**config.mk**
```make
export PLATFORM = ihp-sg13g2
export DESIGN_NAME = pfu
export DESIGN_NICKNAME = d
export VERILOG_FILES = /design/src/rtl/pfu_pkg.sv /design/src/rtl/pfu_inst_queue.sv /design/src/rtl/pfu.sv
export SDC_FILE = /design/constraint.sdc
export NUM_CORES = 1
export LEC_CHECK = 0
export BUFFER_PORTS_ARGS = -buffer_cell sg13g2_buf_2
export CAP_MARGIN = 40
export CORE_ASPECT_RATIO = 0.8
export CORE_MARGIN = 20
export CORE_UTILIZATION = 50
export CTS_CLUSTER_SIZE = 6
export DETAILED_ROUTE_END_ITERATION = 16
export GPL_ROUTABILITY_DRIVEN = 0
export MAX_ROUTING_LAYER = Metal4
export PLACE_DENSITY = 0.71
export SKIP_CTS_REPAIR_TIMING = 1
export SLEW_MARGIN = 10
export SYNTH_ARGS = -nofsm -noshare
export SYNTH_HDL_FRONTEND = slang
export SYNTH_SLANG_ARGS = --single-unit
```
**constraint.sdc**
```tcl
create_clock -name clk_i -period 3.2 [get_ports clk_i]
set_clock_uncertainty 0.1 [all_clocks]
set_input_delay 0.48 -clock clk_i [delete_from_list [all_inputs] [get_ports clk_i]]
set_output_delay 0.48 -clock clk_i [all_outputs]
set_load 0.01 [all_outputs]
```
**src/rtl/pfu_pkg.sv**
```systemverilog
// pfu_pkg: shared widths, zero constants and state encoding for the prefetch unit.
package pfu_pkg;
    localparam int PC_WIDTH   = 32;
    localparam int INST_WIDTH = 32;
    localparam logic [PC_WIDTH-1:0]   ZERO_PC   = '0;
    localparam logic [INST_WIDTH-1:0] ZERO_INST = '0;
    typedef enum logic [1:0] {IDLE, FETCH, DRAIN} pfu_state_e;
endpackage

```
**src/rtl/pfu_inst_queue.sv**
```systemverilog
// pfu_inst_queue: first-word-fall-through FIFO holding {pc, inst} pairs.
module pfu_inst_queue #(
    parameter int DEPTH = 4,
    parameter int W     = 64
) (
    input  logic                   clk_i,
    input  logic                   rst_i,
    input  logic                   i_clear,
    input  logic                   i_push,
    input  logic                   i_pop,
    input  logic [W-1:0]           i_data,
    output logic [W-1:0]           o_data,
    output logic [$clog2(DEPTH):0] o_count
);
    localparam int AW = $clog2(DEPTH);
    localparam logic [AW:0] FULL = (AW+1)'(DEPTH);
    logic [W-1:0]  r_mem [DEPTH];
    logic [AW-1:0] r_rd, r_wr;
    logic [AW:0]   r_count;
    logic          w_push, w_pop;
    assign w_pop   = i_pop && r_count != '0;
    assign w_push  = i_push && (r_count != FULL || w_pop);
    assign o_data  = r_count != '0 ? r_mem[r_rd] : '0;
    assign o_count = r_count;
    always_ff @(posedge clk_i) begin
        if (rst_i || i_clear) begin
            r_rd    <= '0;
            r_wr    <= '0;
            r_count <= '0;
        end else begin
            r_rd    <= r_rd + AW'(w_pop);
            r_wr    <= r_wr + AW'(w_push);
            r_count <= r_count + (AW+1)'(w_push) - (AW+1)'(w_pop);
        end
    end
    always_ff @(posedge clk_i) begin
        if (w_push)
            r_mem[r_wr] <= i_data;
    end
endmodule

```
**src/rtl/pfu.sv**
```systemverilog
// pfu: prefetch unit issuing in-order fetches with credit-based flow control
// into a small instruction queue; flush redirects and drops in-flight responses.
module pfu import pfu_pkg::*; #(
    parameter logic [PC_WIDTH-1:0] RESET_PC    = ZERO_PC,
    parameter int                  QUEUE_DEPTH = 4
) (
    input  logic                  clk_i,
    input  logic                  rst_i,
    output logic                  pfu2mem_req_o,
    output logic [PC_WIDTH-1:0]   pfu2mem_addr_o,
    input  logic                  mem2pfu_gnt_i,
    input  logic                  mem2pfu_rsp_valid_i,
    input  logic [INST_WIDTH-1:0] mem2pfu_rsp_inst_i,
    input  logic                  ctrl2pfu_flush_i,
    input  logic [PC_WIDTH-1:0]   ctrl2pfu_redirect_pc_i,
    input  logic                  ctrl2pfu_stall_i,
    output logic                  pfu2dpu_valid_o,
    output logic [INST_WIDTH-1:0] pfu2dpu_inst_o,
    output logic [PC_WIDTH-1:0]   pfu2dpu_pc_o,
    input  logic                  dpu2pfu_ready_i
);
    localparam int CW = $clog2(QUEUE_DEPTH) + 1;
    localparam logic [CW:0] DEPTH_EXT = (CW+1)'(QUEUE_DEPTH);
    pfu_state_e                   r_state, w_state_next;
    logic [PC_WIDTH-1:0]          r_fetch_pc, r_rsp_pc, w_redirect_pc;
    logic [CW-1:0]                r_outstanding, r_drop_cnt, w_out_next, w_drop_next, w_count;
    logic                         w_req, w_gnt, w_drop, w_push, w_pop;
    logic [PC_WIDTH+INST_WIDTH-1:0] w_head;
    // Credits: in-flight requests plus queued words never exceed the queue size.
    assign w_req = r_state == FETCH && !ctrl2pfu_stall_i && !ctrl2pfu_flush_i &&
                   ({1'b0, r_outstanding} + {1'b0, w_count} < DEPTH_EXT);
    assign w_gnt         = w_req && mem2pfu_gnt_i;
    assign w_drop        = mem2pfu_rsp_valid_i && r_drop_cnt != '0;
    assign w_push        = mem2pfu_rsp_valid_i && !w_drop && !ctrl2pfu_flush_i;
    assign w_pop         = pfu2dpu_valid_o && dpu2pfu_ready_i;
    assign w_out_next    = r_outstanding + CW'(w_gnt) - CW'(mem2pfu_rsp_valid_i);
    assign w_drop_next   = ctrl2pfu_flush_i ? w_out_next : r_drop_cnt - CW'(w_drop);
    assign w_redirect_pc = {ctrl2pfu_redirect_pc_i[PC_WIDTH-1:2], 2'b00};
    assign pfu2mem_req_o   = w_req;
    assign pfu2mem_addr_o  = r_fetch_pc;
    assign pfu2dpu_valid_o = w_count != '0 && !ctrl2pfu_flush_i;
    assign {pfu2dpu_pc_o, pfu2dpu_inst_o} = w_head;
    always_comb begin
        w_state_next = r_state;
        if (r_state == IDLE)
            w_state_next = FETCH;
        else if (ctrl2pfu_flush_i || r_state == DRAIN)
            w_state_next = w_drop_next != '0 ? DRAIN : FETCH;
    end
    always_ff @(posedge clk_i) begin
        if (rst_i) begin
            r_state       <= IDLE;
            r_fetch_pc    <= RESET_PC;
            r_rsp_pc      <= RESET_PC;
            r_outstanding <= '0;
            r_drop_cnt    <= '0;
        end else begin
            r_state       <= w_state_next;
            r_outstanding <= w_out_next;
            r_drop_cnt    <= w_drop_next;
            r_fetch_pc    <= ctrl2pfu_flush_i ? w_redirect_pc : w_gnt ? r_fetch_pc + 32'd4 : r_fetch_pc;
            r_rsp_pc      <= ctrl2pfu_flush_i ? w_redirect_pc : w_push ? r_rsp_pc + 32'd4 : r_rsp_pc;
        end
    end
    pfu_inst_queue #(
        .DEPTH(QUEUE_DEPTH),
        .W    (PC_WIDTH + INST_WIDTH)
    ) u_queue (
        .clk_i  (clk_i),
        .rst_i  (rst_i),
        .i_clear(ctrl2pfu_flush_i),
        .i_push (w_push),
        .i_pop  (w_pop),
        .i_data ({r_rsp_pc, mem2pfu_rsp_inst_i}),
        .o_data (w_head),
        .o_count(w_count)
    );
endmodule
```
After elaboration in Yosys (flattened, before gate mapping)

Memories as Yosys holds them, arrays and structs flattened. A register that Yosys moved wholly into a read port is not among the register bits.
Cells that the tools add are included.

Output and inout bits: 98
Input bits: 71
Bits in writable memories: 256
Memories kept: 1
Flip-flop bits (word level): 79
Word-level logic and storage cells: 64

Order comparisons: 1
Add/subtract/negate cells: 10
Equal/unequal tests: 3
Muxes and demuxes: 12
Reduce and logical (&&, ||, !) cells: 26

Memories:

| memory        | depth | bits a word | read ports | clocked after Yosys merged registers in | wr ports | RTL line             | RTL |
|---|---|---|---|---|---|---|---|
| u_queue.r_mem | 4     | 64          | 1          | 1                                       | 1        | pfu_inst_queue.sv:17 | `logic [W-1:0] r_mem [DEPTH];` |

Operator list:

| operator              | count |
|---|---|
| $mux 32               | 4 |
| $add 32x3->32 const B | 2 |
| $mux 64               | 1 |
| $logic_and 1x1->1     | 11 |
| $reduce_bool 3->1     | 3 |
| $sub 3x1->3           | 3 |
| $add 3x1->3           | 2 |
| $reduce_bool 2->1     | 3 |
| $add 2x1->2           | 2 |
| $add 3x3->4           | 1 |
| $lt 4x3->1 const B    | 1 |
| $mux 1                | 4 |
| $mux 2                | 2 |
| $reduce_or 2->1       | 2 |
| $logic_not 1->1       | 3 |
| $logic_or 1x1->1      | 3 |
| $mux 3                | 1 |
| $ne 3x3->1 const B    | 1 |
| $eq 2x1->1 const B    | 1 |
| $eq 2x2->1 const B    | 1 |
| $logic_not 2->1       | 1 |

Longest topological paths before layout

Gate-level depths: netlist (run 1).

Word-level depth: 12
Gate-level depth with buffers: 10
Gate-level depth less buffers: 6

By module

A second synthesis (run 1) with hierarchy kept.

Cells, all modules: 1221
Area, all modules: 29305.8 um2

Modules (own cells, without submodules):

| module         | times used | area each (um2) | cells each | sequential area each (um2) |
|---|---|---|---|---|
| pfu_inst_queue | 1          | 21914.3         | 744        | 12884.1 |
| pfu            | 1          | 7391.5          | 477        | 3331.2 |

Least setup slack after synthesis (run 1)

Ideal clock, no wire load.

Path kind: input port to flip-flop
From: input mem2pfu_rsp_valid_i
To: register r_rsp_pc[27]
Path slack: 1.473 ns
Buffers on the path: 2
Setup time: 0.125 ns
Required time: 2.975 ns
Data arrival time: 1.501 ns
Stages on the path: 8
Cells stage by stage: nand2b_1 -> buf_4 -> nor4_2 -> and4_1 -> buf_8 -> nand4_1 -> a221oi_1 -> nor3_1

Cells in the longest elaborated chain, start to end: 5

Ends and longest elaborated chain:

| item                                 | RTL line  | RTL |
|---|---|---|
| start: declaration                   | pfu.sv:12 | `input logic mem2pfu_rsp_valid_i,` |
| $logic_and 1x1->1                    | pfu.sv:33 | `assign w_drop = mem2pfu_rsp_valid_i && r_drop_cnt != '0;` |
| $logic_not 1->1                      | pfu.sv:34 | `assign w_push = mem2pfu_rsp_valid_i && !w_drop && !ctrl2pfu_flush_i;` |
| $logic_and 1x1->1 * (2 in a row)     | pfu.sv:34 |  |
| $reduce_bool 2->1 (no source line) * | -         |  |
| end signal: assignment               | pfu.sv:62 | `r_rsp_pc <= ctrl2pfu_flush_i ? w_redirect_pc : w_push ? r_rsp_pc + 32'd4 : r_rsp_pc;` |
| end: declaration                     | pfu.sv:25 | `logic [PC_WIDTH-1:0] r_fetch_pc, r_rsp_pc, w_redirect_pc;` |

Every way passes the cells marked *; elsewhere a longest branch is shown, timed or not.
A chain may end at the register's enable or synchronous reset.

==> flow_results.org, run 1 <==
** Global routing
- Vias in the first global route :: 11.4k
- Wire length of the first global-routing pass :: 79.0 mm
- Gr usage total :: 11.7%
- Global routing finished with a remaining overflow of 0.
- Initial antenna violation count :: 0
- Pin count of the biggest net entering global routing :: 9

** Floorplanning
- Number of core rows :: 55
- Pin placement for this block handled 169 I/O pins.
- In this run the standard cell core region covers 55500 sq um.
- Initial Util :: 51.5%
- In this run the horizontal extent of the chip is 307 um.
- Overall die area :: 78000 sq um
- Tap cells :: 0
- Vertical die dimension :: 254 um

** Drt
- Detailed routing inserted a total of 10.1k vias.
- The first TritonRoute pass finished after 4 iterations.
- After detailed routing, the total wire length is 50.5 mm.
- Avg Vias per Cell :: 5.66
- The detail route stage leaves a number of antenna-violating nets equal to 0.
- Drt drc :: 0
- The detailed router finished its first iteration with 402 violations.
- In the final routing, the length of wire on Metal2 measures 25.8 mm.
- Summed over all nets, wire length on Metal4 after detailed routing comes to 483 um.
- Average detailed-routed wire length per instance :: 28.3 um
- Wire segments on Metal3 add up to 24.2 mm in the final route.

** Logic synthesis
- Yosys top cell by area :: dfrbpq_1
- Summed instance area of the synthesized netlist :: 28600 sq um
- Number of register bits inferred by synthesis :: 323
- For this run, the number of Yosys warnings is 1.
- The number of different library cells used by synthesis comes to 34.
- Cells after synthesis :: 1242
- Summed over its instances, the top area cell type makes up 55.4% of the synthesized netlist area.
- Sequential element share of the synthesized area :: 55.4%
- A synthesized cell averages 23.0 sq um.
- Top post-synthesis cells by area :: dfrbpq_1 (55%), mux2_1 (16%), mux4_1 (8.3%)

** CTS
- At the later pin of the worst-skew pair, clock insertion delay measures 0.33 ns.
- Clock buffer depth :: 3
- The H-tree was split into 3 levels.
- CTS root buf :: buf_8
- TritonCTS created 63 clock buffers.
- For this design, the sink count on the clock tree is 323.
- Clock-pin slew was measured on the worst setup and hold paths at 0.02 ns.
- TritonCTS built the clock tree.

** Placement
- Detailed placer's ending HPWL :: 38.6 mm
- During placement, the flow inserted port buffers numbering 162.
- Timing analysis after detailed placement gives a worst setup slack of 0.766 ns.
- Placed instance area :: 32000 sq um

** Final layout
- After routing the design area is 34700 sq um.
- The net count of the finished layout is 1855.
- Relative to the synthesized area, the layout overhead comes to 21.5%.
- The filler cells instantiated in the layout total 2648.
- Utilization after layout :: 62.6%
- Layout cell share with drive strength beyond 1 :: 13.1%
- The number of antenna diodes in the final layout is 0.

** Timing
- The final critical path takes up 75.6% of the cycle.
- Worst rel slew slack :: 78.9%
- Total count of hold-check failures in the final report :: 0
- Final setup vio count :: 0
- Unrepaired setup endpoints after global routing :: false
- The smallest clock period supported by the final layout is computed as 2.42 ns.
- Max-slew violation count :: 0
- Transition at the pin with the smallest max-transition slack :: 0.529 ns
- Final setup margin :: 0.782 ns
- Static timing analysis puts the maximum clock frequency at 414 MHz.
- The number of max-fanout violations in the final report was 0.
- Setup total negative slack on the finished layout was measured at 0 ns.

** Critical path
- Library cell appearing most often on the critical path :: buf_1
- The signal on the critical path passes through buf_1, buf_1, mux4_1, nor2b_1, buf_2.
- Critical path endpoint category :: primary output
- Gate family responsible for the most delay along the worst path :: buffers and inverters
- The slowest stage of the critical path belongs to the cell buf_1.
- Crit Path Category :: register to primary output
- Together, buffers and inverters on the worst path number 3.
- The largest single stage delay on the critical path is 0.41 ns.
- At the worst endpoint, the required time is 2.62 ns.
- In this run the worst path has a maximum fanout of 8.
- Critical Path AT :: 1.84 ns
- STA classifies the critical path startpoint as a register.

** Pwr
- Part of the total power dissipated in the clock network :: 36.7%
- IR analysis of the VDD net gives a maximum drop of 5.75 mV.
- The share of total power dissipated in combinational logic is 7.2%.
- Cell-internal power :: 9.19 mW
- Power density over cell area :: 314 nW/um^2
- In this run the power spent charging and discharging nets is 1.72 mW.
- In this run switching power makes up 15.7% of total power.
- In this run the static leakage power is 1530 nW.
- Per report_power, the sequential group accounts for 56.2% of the total.

** Status
- The flow ran to the end, and the final reports show no timing, DRC or antenna violations.

** Job
- Max-cap violations :: 0

** Min path
- HP Class :: register to register
## cell usage after synthesis
cell type and count:
a21o_1 3, a21oi_1 63, a221oi_1 6, a22oi_1 19, and2_1 21, and3_1 9, and4_1 7, buf_1 59
buf_2 36, buf_4 13, buf_8 13, dfrbpq_1 323, inv_1 15, mux2_1 249, mux4_1 62, nand2_1 56
nand2b_1 7, nand3_1 29, nand3b_1 2, nand4_1 12, nor2_1 51, nor2_2 1, nor2b_1 72, nor3_1 18
nor3_2 1, nor4_1 10, nor4_2 2, o21ai_1 36, or2_1 5, or3_1 1, tiehi 1, tielo 1
xnor2_1 16, xor2_1 23
## worst register-to-register path, delay by kind of cell, from the launching register on
kind | cells | stage delay, ns
buf+inv | 2 | 0.44
flops | 1 | 0.19
mux | 1 | 0.19
simple gates | 4 | 0.99
## layout by cell type, fill, tap and decap left out, types with 56 or more instances in the layout
cell type and instances:
mux4_1 62, a21oi_1 63, buf_1 109, tiehi 323
dfrbpq_1 323, mux2_1 249, nor2b_1 72, buf_2 163
buf_16 56, nand2_1 56
## flip-flops by register name, indices dropped and copies added, names as in the netlist
signal and flops:
u_queue.o_count 3, u_queue.r_wr 2, pfu2mem_addr_o 30, r_outstanding 3, r_state 2, u_queue.r_rd 2
r_drop_cnt 3, u_queue.r_mem 248, r_rsp_pc 30
## metrics by stage
step	std cells	power [mW]	hold WS (ns)
after CTS	1785	11.0	0.186
after global placement	1719	6.92	0.175
after detailed placement	1719	6.95	0.178
after floorplan	1567	6.75	0.162
after global routing	1785	11.2	0.197
final	1785	10.9	0.183
## final timing paths
| kind | from | end | slack, ns | depth (start not counted) |
|---|---|---|---|---|
| worst min-delay path | u_queue.r_mem[3][51] | u_queue.r_mem[3][51] | 0.18 | 2 |
| worst min register to register | u_queue.r_mem[3][51] | u_queue.r_mem[3][51] | 0.18 | 2 |
| worst max register to register | r_drop_cnt[0] | u_queue.r_mem[3][40] | 1.17 | 7 |
| worst max-delay path | u_queue.r_rd[0] | pfu2dpu_pc_o[17] | 0.78 | 5 |
## power groups by stage
stage          clock, mW  sequential, mW  combinational (mW)
6_report            4.00            6.13               0.782
5_1_grt             4.19            6.16               0.855
4_1_cts             4.04            6.13               0.784
3_5_place_dp           0            6.17               0.777
3_3_place_gp           0            6.16               0.766
2_1_floorplan          0            6.10               0.649
## kinds of logic after synthesis
group                     share of synthesized area (%)
AOI/OAI and AO/OA                                  4.30
buffers and inverters                              4.66
other                                            0.0508
DFF                                                55.4
muxes                                              24.1
xor gates and xnor gates                           1.98
and+or+nand+nor                                    9.52
## metal layers
layer,up-vias,GRT usage [%],part of all wire [%]
Metal4,0,0.0163,0.96
Metal1,5502,-,-
Metal5,-,-,0
Metal3,80,14.8,48
Metal2,4528,19.4,51
## area by class of cell
class | instances | area, sq um | share of cell area [%]
Sequential cell | 323 | 15800 | 45.6
Multi-Input combinational cell | 781 | 11400 | 32.8
Clock buffer | 65 | 2750 | 7.93
Tie cell | 327 | 2370 | 6.84
Timing Repair Buffer | 273 | 2280 | 6.58
Inverter | 15 | 81.6 | 0.235
Clock inverter | 1 | 5.44 | 0.0157
Power figures use the tool's default switching activity.
==> run 2, diff against run 1 <==
ABC_AREA = 1   (was unset)
PLACE_DENSITY = 0.74   (was 0.71)
clock period = 2.2 ns   (was 3.2 ns; I/O delays follow)
==> run 2 against run 1 <==
Effect of this change:
- the flow now finishes with violations (setup timing)
- via count is 44% higher
- count of clock-buffer cells in the layout is 5 higher
- global-route usage increased by 1.9 points
- worst setup slack worse by 1.0 ns
- critical path type is now register to register
- largest cell class unchanged
- largest power group unchanged
==> flow_results.org, run 2 <==
** Timing
- Unrepaired setup endpoints after global routing: true (was false).
- The worst setup slack after layout was -0.266 ns (was 0.782 ns).
- The slew at the pin closest to its max-slew limit came to 0.390 ns (was 0.529 ns).
- The worst hold slack was 0.0981 ns (was 0.183 ns).
- Final setup vio count :: 12 (was 0)
- The number of pins with negative max-slew slack in the final report was 0 (unchanged).
- Static timing analysis puts the maximum clock frequency at 406 MHz.
- Worst rel slew slack :: 84.4% (was 78.9%)
- Min Tclk post-route :: 2.47 ns
- The number of max-fanout violations in the final report came to 0 (unchanged).
- Total count of hold-check failures in the final report :: 0 (unchanged)
- Final period util :: 112%

** Job
- The number of max-capacitance violations reported is 0 (unchanged).

** Global routing
- Initial antenna violation count :: 0 (unchanged)
- The Metal3 layer usage reported by global route came to 16.8% (was 14.8%).
- The final global-route overflow total was 0 (unchanged).
- The maximum number of pins on one net before global-route repair is 9 (unchanged).
- The most used routing layer in global routing is Metal2 (unchanged).
- Global-route track usage on Metal4 :: 0% (was 0.0163%)
- Wire length of the first global-routing pass :: 94.8 mm (was 79.0 mm)
- The global-route usage over all layers is 13.6% (was 11.7%).
- Vias in the first global route :: 14.7k (was 11.4k)
- Global Route Metal2 Usage :: 23.0% (was 19.4%)

** Final layout
- The share of final-layout standard cells stronger than drive strength 1 came to 11.8% (was 13.1%).
- Area growth from synthesis to final layout :: 27.6% (was 21.5%)
- Max reg flops :: 248 (unchanged)
- Area of the multi-input gates :: 11200 sq um (was 11400 sq um)
- Most common cell after layout, fill and taps aside :: tiehi
- Top library cells by usage in the layout, fill and taps aside: tiehi (323), dfrbpq_1 (317), o21ai_1 (271) (was dfrbpq_1 (323), tiehi (323), mux2_1 (249)).
- Antenna cells :: 0 (unchanged)
- Register area :: 15800 sq um (about the same)
- Fillcell total :: 2877 (was 2648)
- The largest register by flop count was u_queue.r_mem (unchanged).
- Final nets :: 2680 (was 1855)

** Floorplanning
- The initial standard-cell utilization of the core came to 50.9% (was 51.5%).
- Tap cells :: 0 (unchanged)
- The height of the die is 255 um (was 254 um).
- Overall die area :: 78800 sq um (was 78000 sq um)
- The I/O pin count was 169 (unchanged).
- The count of standard-cell rows is 56 (was 55).
- Area of the core region :: 56800 sq um (was 55500 sq um)
- The die width is 309 um (was 307 um).

** Placement
- Detailed placer's ending HPWL :: 46.3 mm (was 38.6 mm)
- The quantity of I/O buffers inserted on ports is 162 (unchanged).
- The pre-CTS setup slack was -0.143 ns (was 0.766 ns).

** Pwr
- Standby leakage power :: 1460 nW (was 1530 nW)
- The peak supply drop is 11.5 mV (was 5.75 mV).
- The post-layout total power was 16.4 mW (was 10.9 mW).
- The power per cell area is 444 nW/um^2 (was 314 nW/um^2).

** Min path
- The beginning of the worst hold path was rst_i (was u_queue.r_mem[3][51]).
- HP Class :: primary input to register (was register to register)

** Logic synthesis
- The most common cell in the netlist is dfrbpq_1 (unchanged).
- Cells after synthesis :: 1913 (was 1242)
- Commonest cells in the netlist :: dfrbpq_1 (323), a21oi_1 (272), o21ai_1 (271), nand2_1 (269), inv_1 (188) (was dfrbpq_1 (323), mux2_1 (249), nor2b_1 (72), a21oi_1 (63), mux4_1 (62))
- Yosys top cell by area :: dfrbpq_1 (unchanged)
- The post-synthesis register bit count came to 323 (unchanged).
- Top post-synthesis cells by area :: dfrbpq_1 (55%), a21oi_1 (8.5%), o21ai_1 (8.5%) (was dfrbpq_1 (55%), mux2_1 (16%), mux4_1 (8.3%))
- Main flop type after synthesis :: dfrbpq_1 (unchanged)
- Summed instance area of the synthesized netlist :: 28900 sq um (was 28600 sq um)
- The fraction of synthesized cell area taken by the top area cell type is 54.7% (was 55.4%).
- The total number of yosys warnings was 1 (unchanged).
- Syn Area/Cell :: 15.1 sq um (was 23.0 sq um)
- The distinct cell type count of the synthesized netlist came to 28 (was 34).
- Sequential element share of the synthesized area :: 54.7% (was 55.4%)

** CTS
- The cell at the root of the clock tree is buf_8 (unchanged).
- CTS Sinks :: 323 (unchanged)
- The insertion delay of the later-clocked pin in the worst-skew pair came to 0.33 ns (about the same).
- TritonCTS Buffers :: 63 (unchanged)
- Clock buffer depth :: 3 (unchanged)
- Level count of the clock H-tree :: 3 (unchanged)
- Clock tree from TritonCTS :: built (unchanged)
- The clock slew seen by the registers of the worst setup and hold paths is 0.03 ns (was 0.02 ns).

** Critical path
- The biggest cell delay along the critical path was 0.21 ns (was 0.41 ns).
- Critical path endpoint category :: register (was primary output)
- Ordered cell list for the critical path: nand3_1, nor2_2, nand4_1, nor3_2, nand4_1, nor3_2, nand4_1, nor3_2, nand3_1, nor3_2, nand3_1, buf_1, nor2_2, nand2_2, nand2_2, nand3_1, a21oi_1 (was buf_1, buf_1, mux4_1, nor2b_1, buf_2).
- Maximum fanout along the worst path :: 3 (was 8)
- Depth of the most critical reg-to-reg path :: 17 (was 7)
- RR Endpoint :: pfu2mem_addr_o[29] (was u_queue.r_mem[3][40])
- Worst endpoint required time :: 2.29 ns (was 2.62 ns)
- The kind of launch point of the worst setup path is a register (unchanged).
- Crit path max-delay cell type :: nand4_1 (was buf_1)
- The worst setup path startpoint was pfu2mem_addr_o[2] (was u_queue.r_rd[0]).
- FF-to-FF setup slack :: -0.27 ns (was 1.17 ns)
- Worst flop-to-flop path startpoint :: pfu2mem_addr_o[2] (was r_drop_cnt[0])
- Crit Path Category :: register to register (was register to primary output)
- Critical Path AT :: 2.56 ns (was 1.84 ns)
- The worst setup path endpoint is pfu2mem_addr_o[29] (was pfu2dpu_pc_o[17]).

** Drt
- Pre-Repair DR Iteration Count :: 5 (was 4)
- The count of unresolved DRC violations after routing was 0 (unchanged).
- The final routed wirelength across all metal layers was 60.7 mm (was 50.5 mm).
- Average detailed-routed wire length per instance :: 23.2 um (was 28.3 um)
- The number of nets with antenna violations after detailed routing came to 0 (unchanged).
- The number of design-rule violations left by the first detailed-router iteration is 871 (was 402).
- Detailed-route via count :: 14.5k (was 10.1k)
- The per-cell via count in the routed design came to 5.55 (was 5.66).

** Status
- The checks that failed: setup timing.
- Status: complete, but fails checks (was complete, no violations).
run 2: how the worst min path moves through the flow:
stage	end	slack, ns	cells past startpoint
global placement	u_queue.r_mem[0][13]	0.17	2
CTS	r_rsp_pc[8]	0.06	2
global route	r_rsp_pc[8]	0.06	2
detailed placement	u_queue.r_mem[1][8]	0.18	2
floorplan	u_queue.r_mem[0][0]	0.17	2
finish	r_rsp_pc[8]	0.1	2
run 2: cell type report:
cell class                      instances  area share, %
Inverter                              188           2.79
Timing Repair Buffer                  445           10.1
Tie cell                              327           6.43
Multi-Input combinational cell       1261           30.2
Clock inverter                          1         0.0147
Clock buffer                           70           7.55
Sequential cell                       323           42.9
run 2: stage by stage:
| stage | utilization (%) | cells | setup TNS (ns) | cell area, sq um |
|---|---|---|---|---|
| global placement | 59.5 | 2513 | -0.291 | 33800 |
| floorplan | - | 2238 | -0.284 | 31300 |
| detailed placement | 59.5 | 2513 | -0.850 | 33800 |
| global route | 65.0 | 2615 | -3.76 | 36900 |
| CTS | 64.4 | 2584 | -2.31 | 36600 |
| finish | 65.0 | 2615 | -1.39 | 36900 |
run 2: per-layer routing:
metal | routed length (um) | part of all wire [%] | vias to the layer above
Metal5 | 0 | 0 | -
Metal4 | 1330 | 2.2 | 0
Metal3 | 28200 | 47 | 286
Metal2 | 31100 | 51 | 6562
Metal1 | - | - | 7664
run 2: logic make-up after synthesis:
group	Yosys count	share of synthesized area, %
and+or+nand+nor	661	18.8
AOI/OAI and AO/OA	584	18.6
buffers and inverters	327	7.06
DFF	323	54.7
xor gates and xnor gates	16	0.803
other	2	0.0502
run 2: power breakdown:
group	switching, mW	internal, mW
clock	1.88	3.99
combinational	0.795	0.601
sequential	0.232	8.90
run 2: worst max-delay path: cells and delay by family (launching register included):
family / cells / cell delay (ns)
AOI/OAI and AO/OA: 1 / 0.09
buffers and inverters: 1 / 0.12
DFF: 1 / 0.19
and+or+nand+nor: 15 / 1.82
==> run 3, diff against run 2 <==
CORE_UTILIZATION = 37   (was 50)
PLACE_DENSITY = unset   (was 0.74)
clock period = 3.03 ns   (was 2.2 ns; I/O delays follow)
==> run 3 against run 2 <==
Effect of this change:
- the run now ends clean
- worst setup slack better by 0.54 ns
- hold slack gained 0.085 ns
- non-clock buffer count down 73
- power fell by 26%
- sequential power shrank 27%
- first-iteration DRC count fell by 40%
- via count shrank 4.2%
- sequential cell count is the same
- critical path depth down 1
- cell count is 3.0% lower
- wire length shrank 1.8%
- critical endpoint is now r_rsp_pc[30]
- largest cell class unchanged
- highest routed layer unchanged
==> flow_results.org, run 3 (synthesis results as in run 2) <==
** Status
- Status :: complete, no violations (was complete, but fails checks)

** CTS
- Reg clk slew, reported paths :: 0.02 ns (was 0.03 ns)
- CTS root buf :: buf_16 (was buf_8)
- CTS Sinks :: 323 (unchanged)
- Clock tree from TritonCTS :: built (unchanged)
- Level count of the clock H-tree :: 3 (unchanged)
- The number of CTS-inserted buffers is 63 (unchanged).
- The clock tree buffer depth is 3 (unchanged).
- Skew-Pair Late Insertion Delay :: 0.29 ns (was 0.33 ns)

** Timing
- Final period util :: 91.0% (was 112%)
- The setup total negative slack is 0 ns (was -1.39 ns).
- Transition at the pin with the smallest max-transition slack :: 0.661 ns (was 0.390 ns)
- The setup-violating endpoint count in the final report was 0 (was 12).
- The worst max-slew margin expressed relative to the limit is 73.6% (was 84.4%).
- Total count of hold-check failures in the final report :: 0 (unchanged)
- Unrepaired setup endpoints after global routing: true (unchanged).
- Min Tclk post-route :: 2.76 ns (was 2.47 ns)
- The maximum clock frequency is 363 MHz (was 406 MHz).
- The worst hold slack is 0.183 ns (was 0.0981 ns).
- The number of pins with negative max-slew slack in the final report is 0 (unchanged).
- Number of max-fanout violations in the final report :: 0 (unchanged)

** Global routing
- The global-route Metal2 utilization came to 16.3% (was 23.0%).
- Global-route track usage on Metal4 :: 0.0531% (was 0%)
- Metal3 capacity usage during global routing :: 13.6% (was 16.8%)
- Wire length of the first global-routing pass :: 92.3 mm (was 94.8 mm)
- The most used routing layer in global routing is Metal2 (unchanged).
- The initial antenna violation count came to 0 (unchanged).
- Remaining Overflow, GRT :: 0 (unchanged)
- The maximum number of pins on one net before global-route repair came to 9 (unchanged).
- Gr usage total :: 10.3% (was 13.6%)
- The number of global-route vias before repair was 14.5k (was 14.7k).

** Critical path
- The kind of launch point of the worst setup path is a register (unchanged).
- Worst endpoint required time :: 3.08 ns (was 2.29 ns)
- Critical path endpoint category :: register (unchanged)
- The worst setup slack for register-to-register paths was 0.27 ns (was -0.27 ns).
- The depth of the most critical reg-to-reg path is 16 (was 17).
- The critical register-to-register path startpoint is r_rsp_pc[2] (was pfu2mem_addr_o[2]).
- Maximum fanout along the worst path :: 6 (was 3)
- The worst setup path startpoint is r_rsp_pc[2] (was pfu2mem_addr_o[2]).
- Critical Path AT :: 2.81 ns (was 2.56 ns)
- RR Endpoint :: r_rsp_pc[30] (was pfu2mem_addr_o[29])
- The startpoint-to-endpoint class of the critical path was register to register (unchanged).

** Min path
- Number of instances on the worst hold path :: 2 (unchanged)
- The path category of the worst min-delay check is register to register (was primary input to register).
- The beginning of the worst hold path is u_queue.r_mem[0][54] (was rst_i).
- The worst hold endpoint was u_queue.r_mem[0][54] (was r_rsp_pc[8]).

** Pwr
- The power per cell area was 334 nW/um^2 (was 444 nW/um^2).
- Design Power :: 12.1 mW (was 16.4 mW)
- Peak ir drop on the vdd network :: 10.1 mV (was 11.5 mV)
- Standby leakage power :: 2710 nW (was 1460 nW)

** Final layout
- Layout cell share with drive strength beyond 1 :: 10.1% (was 11.8%)
- Max reg flops :: 248 (unchanged)
- Antenna cells :: 0 (unchanged)
- The final net count is 2607 (was 2680).
- Top library cells by usage in the layout, fill and taps aside: dfrbpq_1 (323), tiehi (323), a21oi_1 (272) (was tiehi (323), dfrbpq_1 (317), o21ai_1 (271)).
- The footprint of the flip-flops and latches was 15800 sq um (about the same).
- The area occupied by multi-input gates was 11100 sq um (was 11200 sq um).
- Fillcell total :: 4576 (was 2877)
- Final design area excluding fillers :: 36300 sq um (was 36900 sq um)
- Register with the most flip-flops :: u_queue.r_mem (unchanged)
- Non-Filler Instances :: 2537 (was 2615)
- Area growth from synthesis to final layout :: 25.5% (was 27.6%)

** Drt
- The per-cell via count in the routed design was 5.48 (was 5.55).
- Number of DRC markers after the initial detailed-route iteration :: 525 (was 871)
- The final routed wirelength across all metal layers was 59.6 mm (was 60.7 mm).
- The mean routed wirelength per cell came to 23.5 um (was 23.2 um).
- The via total after detailed routing is 13.9k (was 14.5k).
- The first-pass iteration count of the detailed router was 4 (was 5).
- Drt drc :: 0 (unchanged)
- The number of nets with antenna violations after detailed routing was 0 (unchanged).

** Floorplanning
- The die width is 353 um (was 309 um).
- The number of well taps came to 0 (unchanged).
- Number of core rows :: 65 (was 56)
- Number of I/O pins :: 169 (unchanged)
- The height of the die was 290 um (was 255 um).
- The core region area came to 76700 sq um (was 56800 sq um).
- Initial Util :: 37.7% (was 50.9%)
- The area of the die was 102000 sq um (was 78800 sq um).

** Job
- Max-cap violations :: 0 (unchanged)

** Placement
- Placed instance area :: 33300 sq um (was 33800 sq um)
- The quantity of I/O buffers inserted on ports came to 162 (unchanged).
- The half-perimeter wire length after placement came to 45.9 mm (was 46.3 mm).
- The instance count after placement with tap cells included was 2466 (was 2513).
## run 3: per-layer routing
layer	wire length, um	part of all wire, %	up-vias
Metal1	-	-	7512
Metal2	29400	49	6228
Metal3	29300	49	169
Metal4	886	1.5	0
Metal5	0	0	-
## run 3: through the flow
step	utilization, %	setup WS [ns]
after floorplan	-	0.704
after global placement	43.5	0.311
after detailed placement	43.5	0.271
after CTS	47.3	0.259
after global routing	47.4	-0.0217
final	47.4	0.272
## run 3: how the worst max path moves through the flow
stage	slack (ns)	endpoint	depth (start not counted)
floorplan	0.70	pfu2mem_addr_o[31]	16
global placement	0.31	r_rsp_pc[31]	16
detailed placement	0.27	r_rsp_pc[30]	16
CTS	0.26	r_rsp_pc[30]	16
global route	-0.02	r_rsp_pc[30]	16
finish	0.27	r_rsp_pc[30]	16
## run 3: power breakdown
group          switching [mW]  total (mW)  internal (mW)
Combinational           0.546       0.969          0.422
Sequential              0.171        6.63           6.46
Clock                    1.42        4.54           3.11
## run 3: final cells by class
type,instances,share of cell area (%)
sequential,323,43.6
multi-input combinational,1261,30.4
timing repair buffer,372,8.49
clock buffer,65,8.12
tie,327,6.54
inverter,188,2.82
clock inverter,1,0.0150
## run 3: worst max-delay path, stage by stage (launching register included)
cell and delay, ns:
dfrbpq_1 0.25, nand2_1 0.11, nor3_1 0.16, nand4_1 0.22, nor3_1 0.13, nand4_1 0.19
nor3_2 0.14, nand4_1 0.21, nor3_1 0.17, nand3_1 0.13, nor3_1 0.15, nand3_1 0.22
nor3_1 0.16, inv_1 0.07, nand2_1 0.05, nand3_1 0.09, a21oi_1 0.09
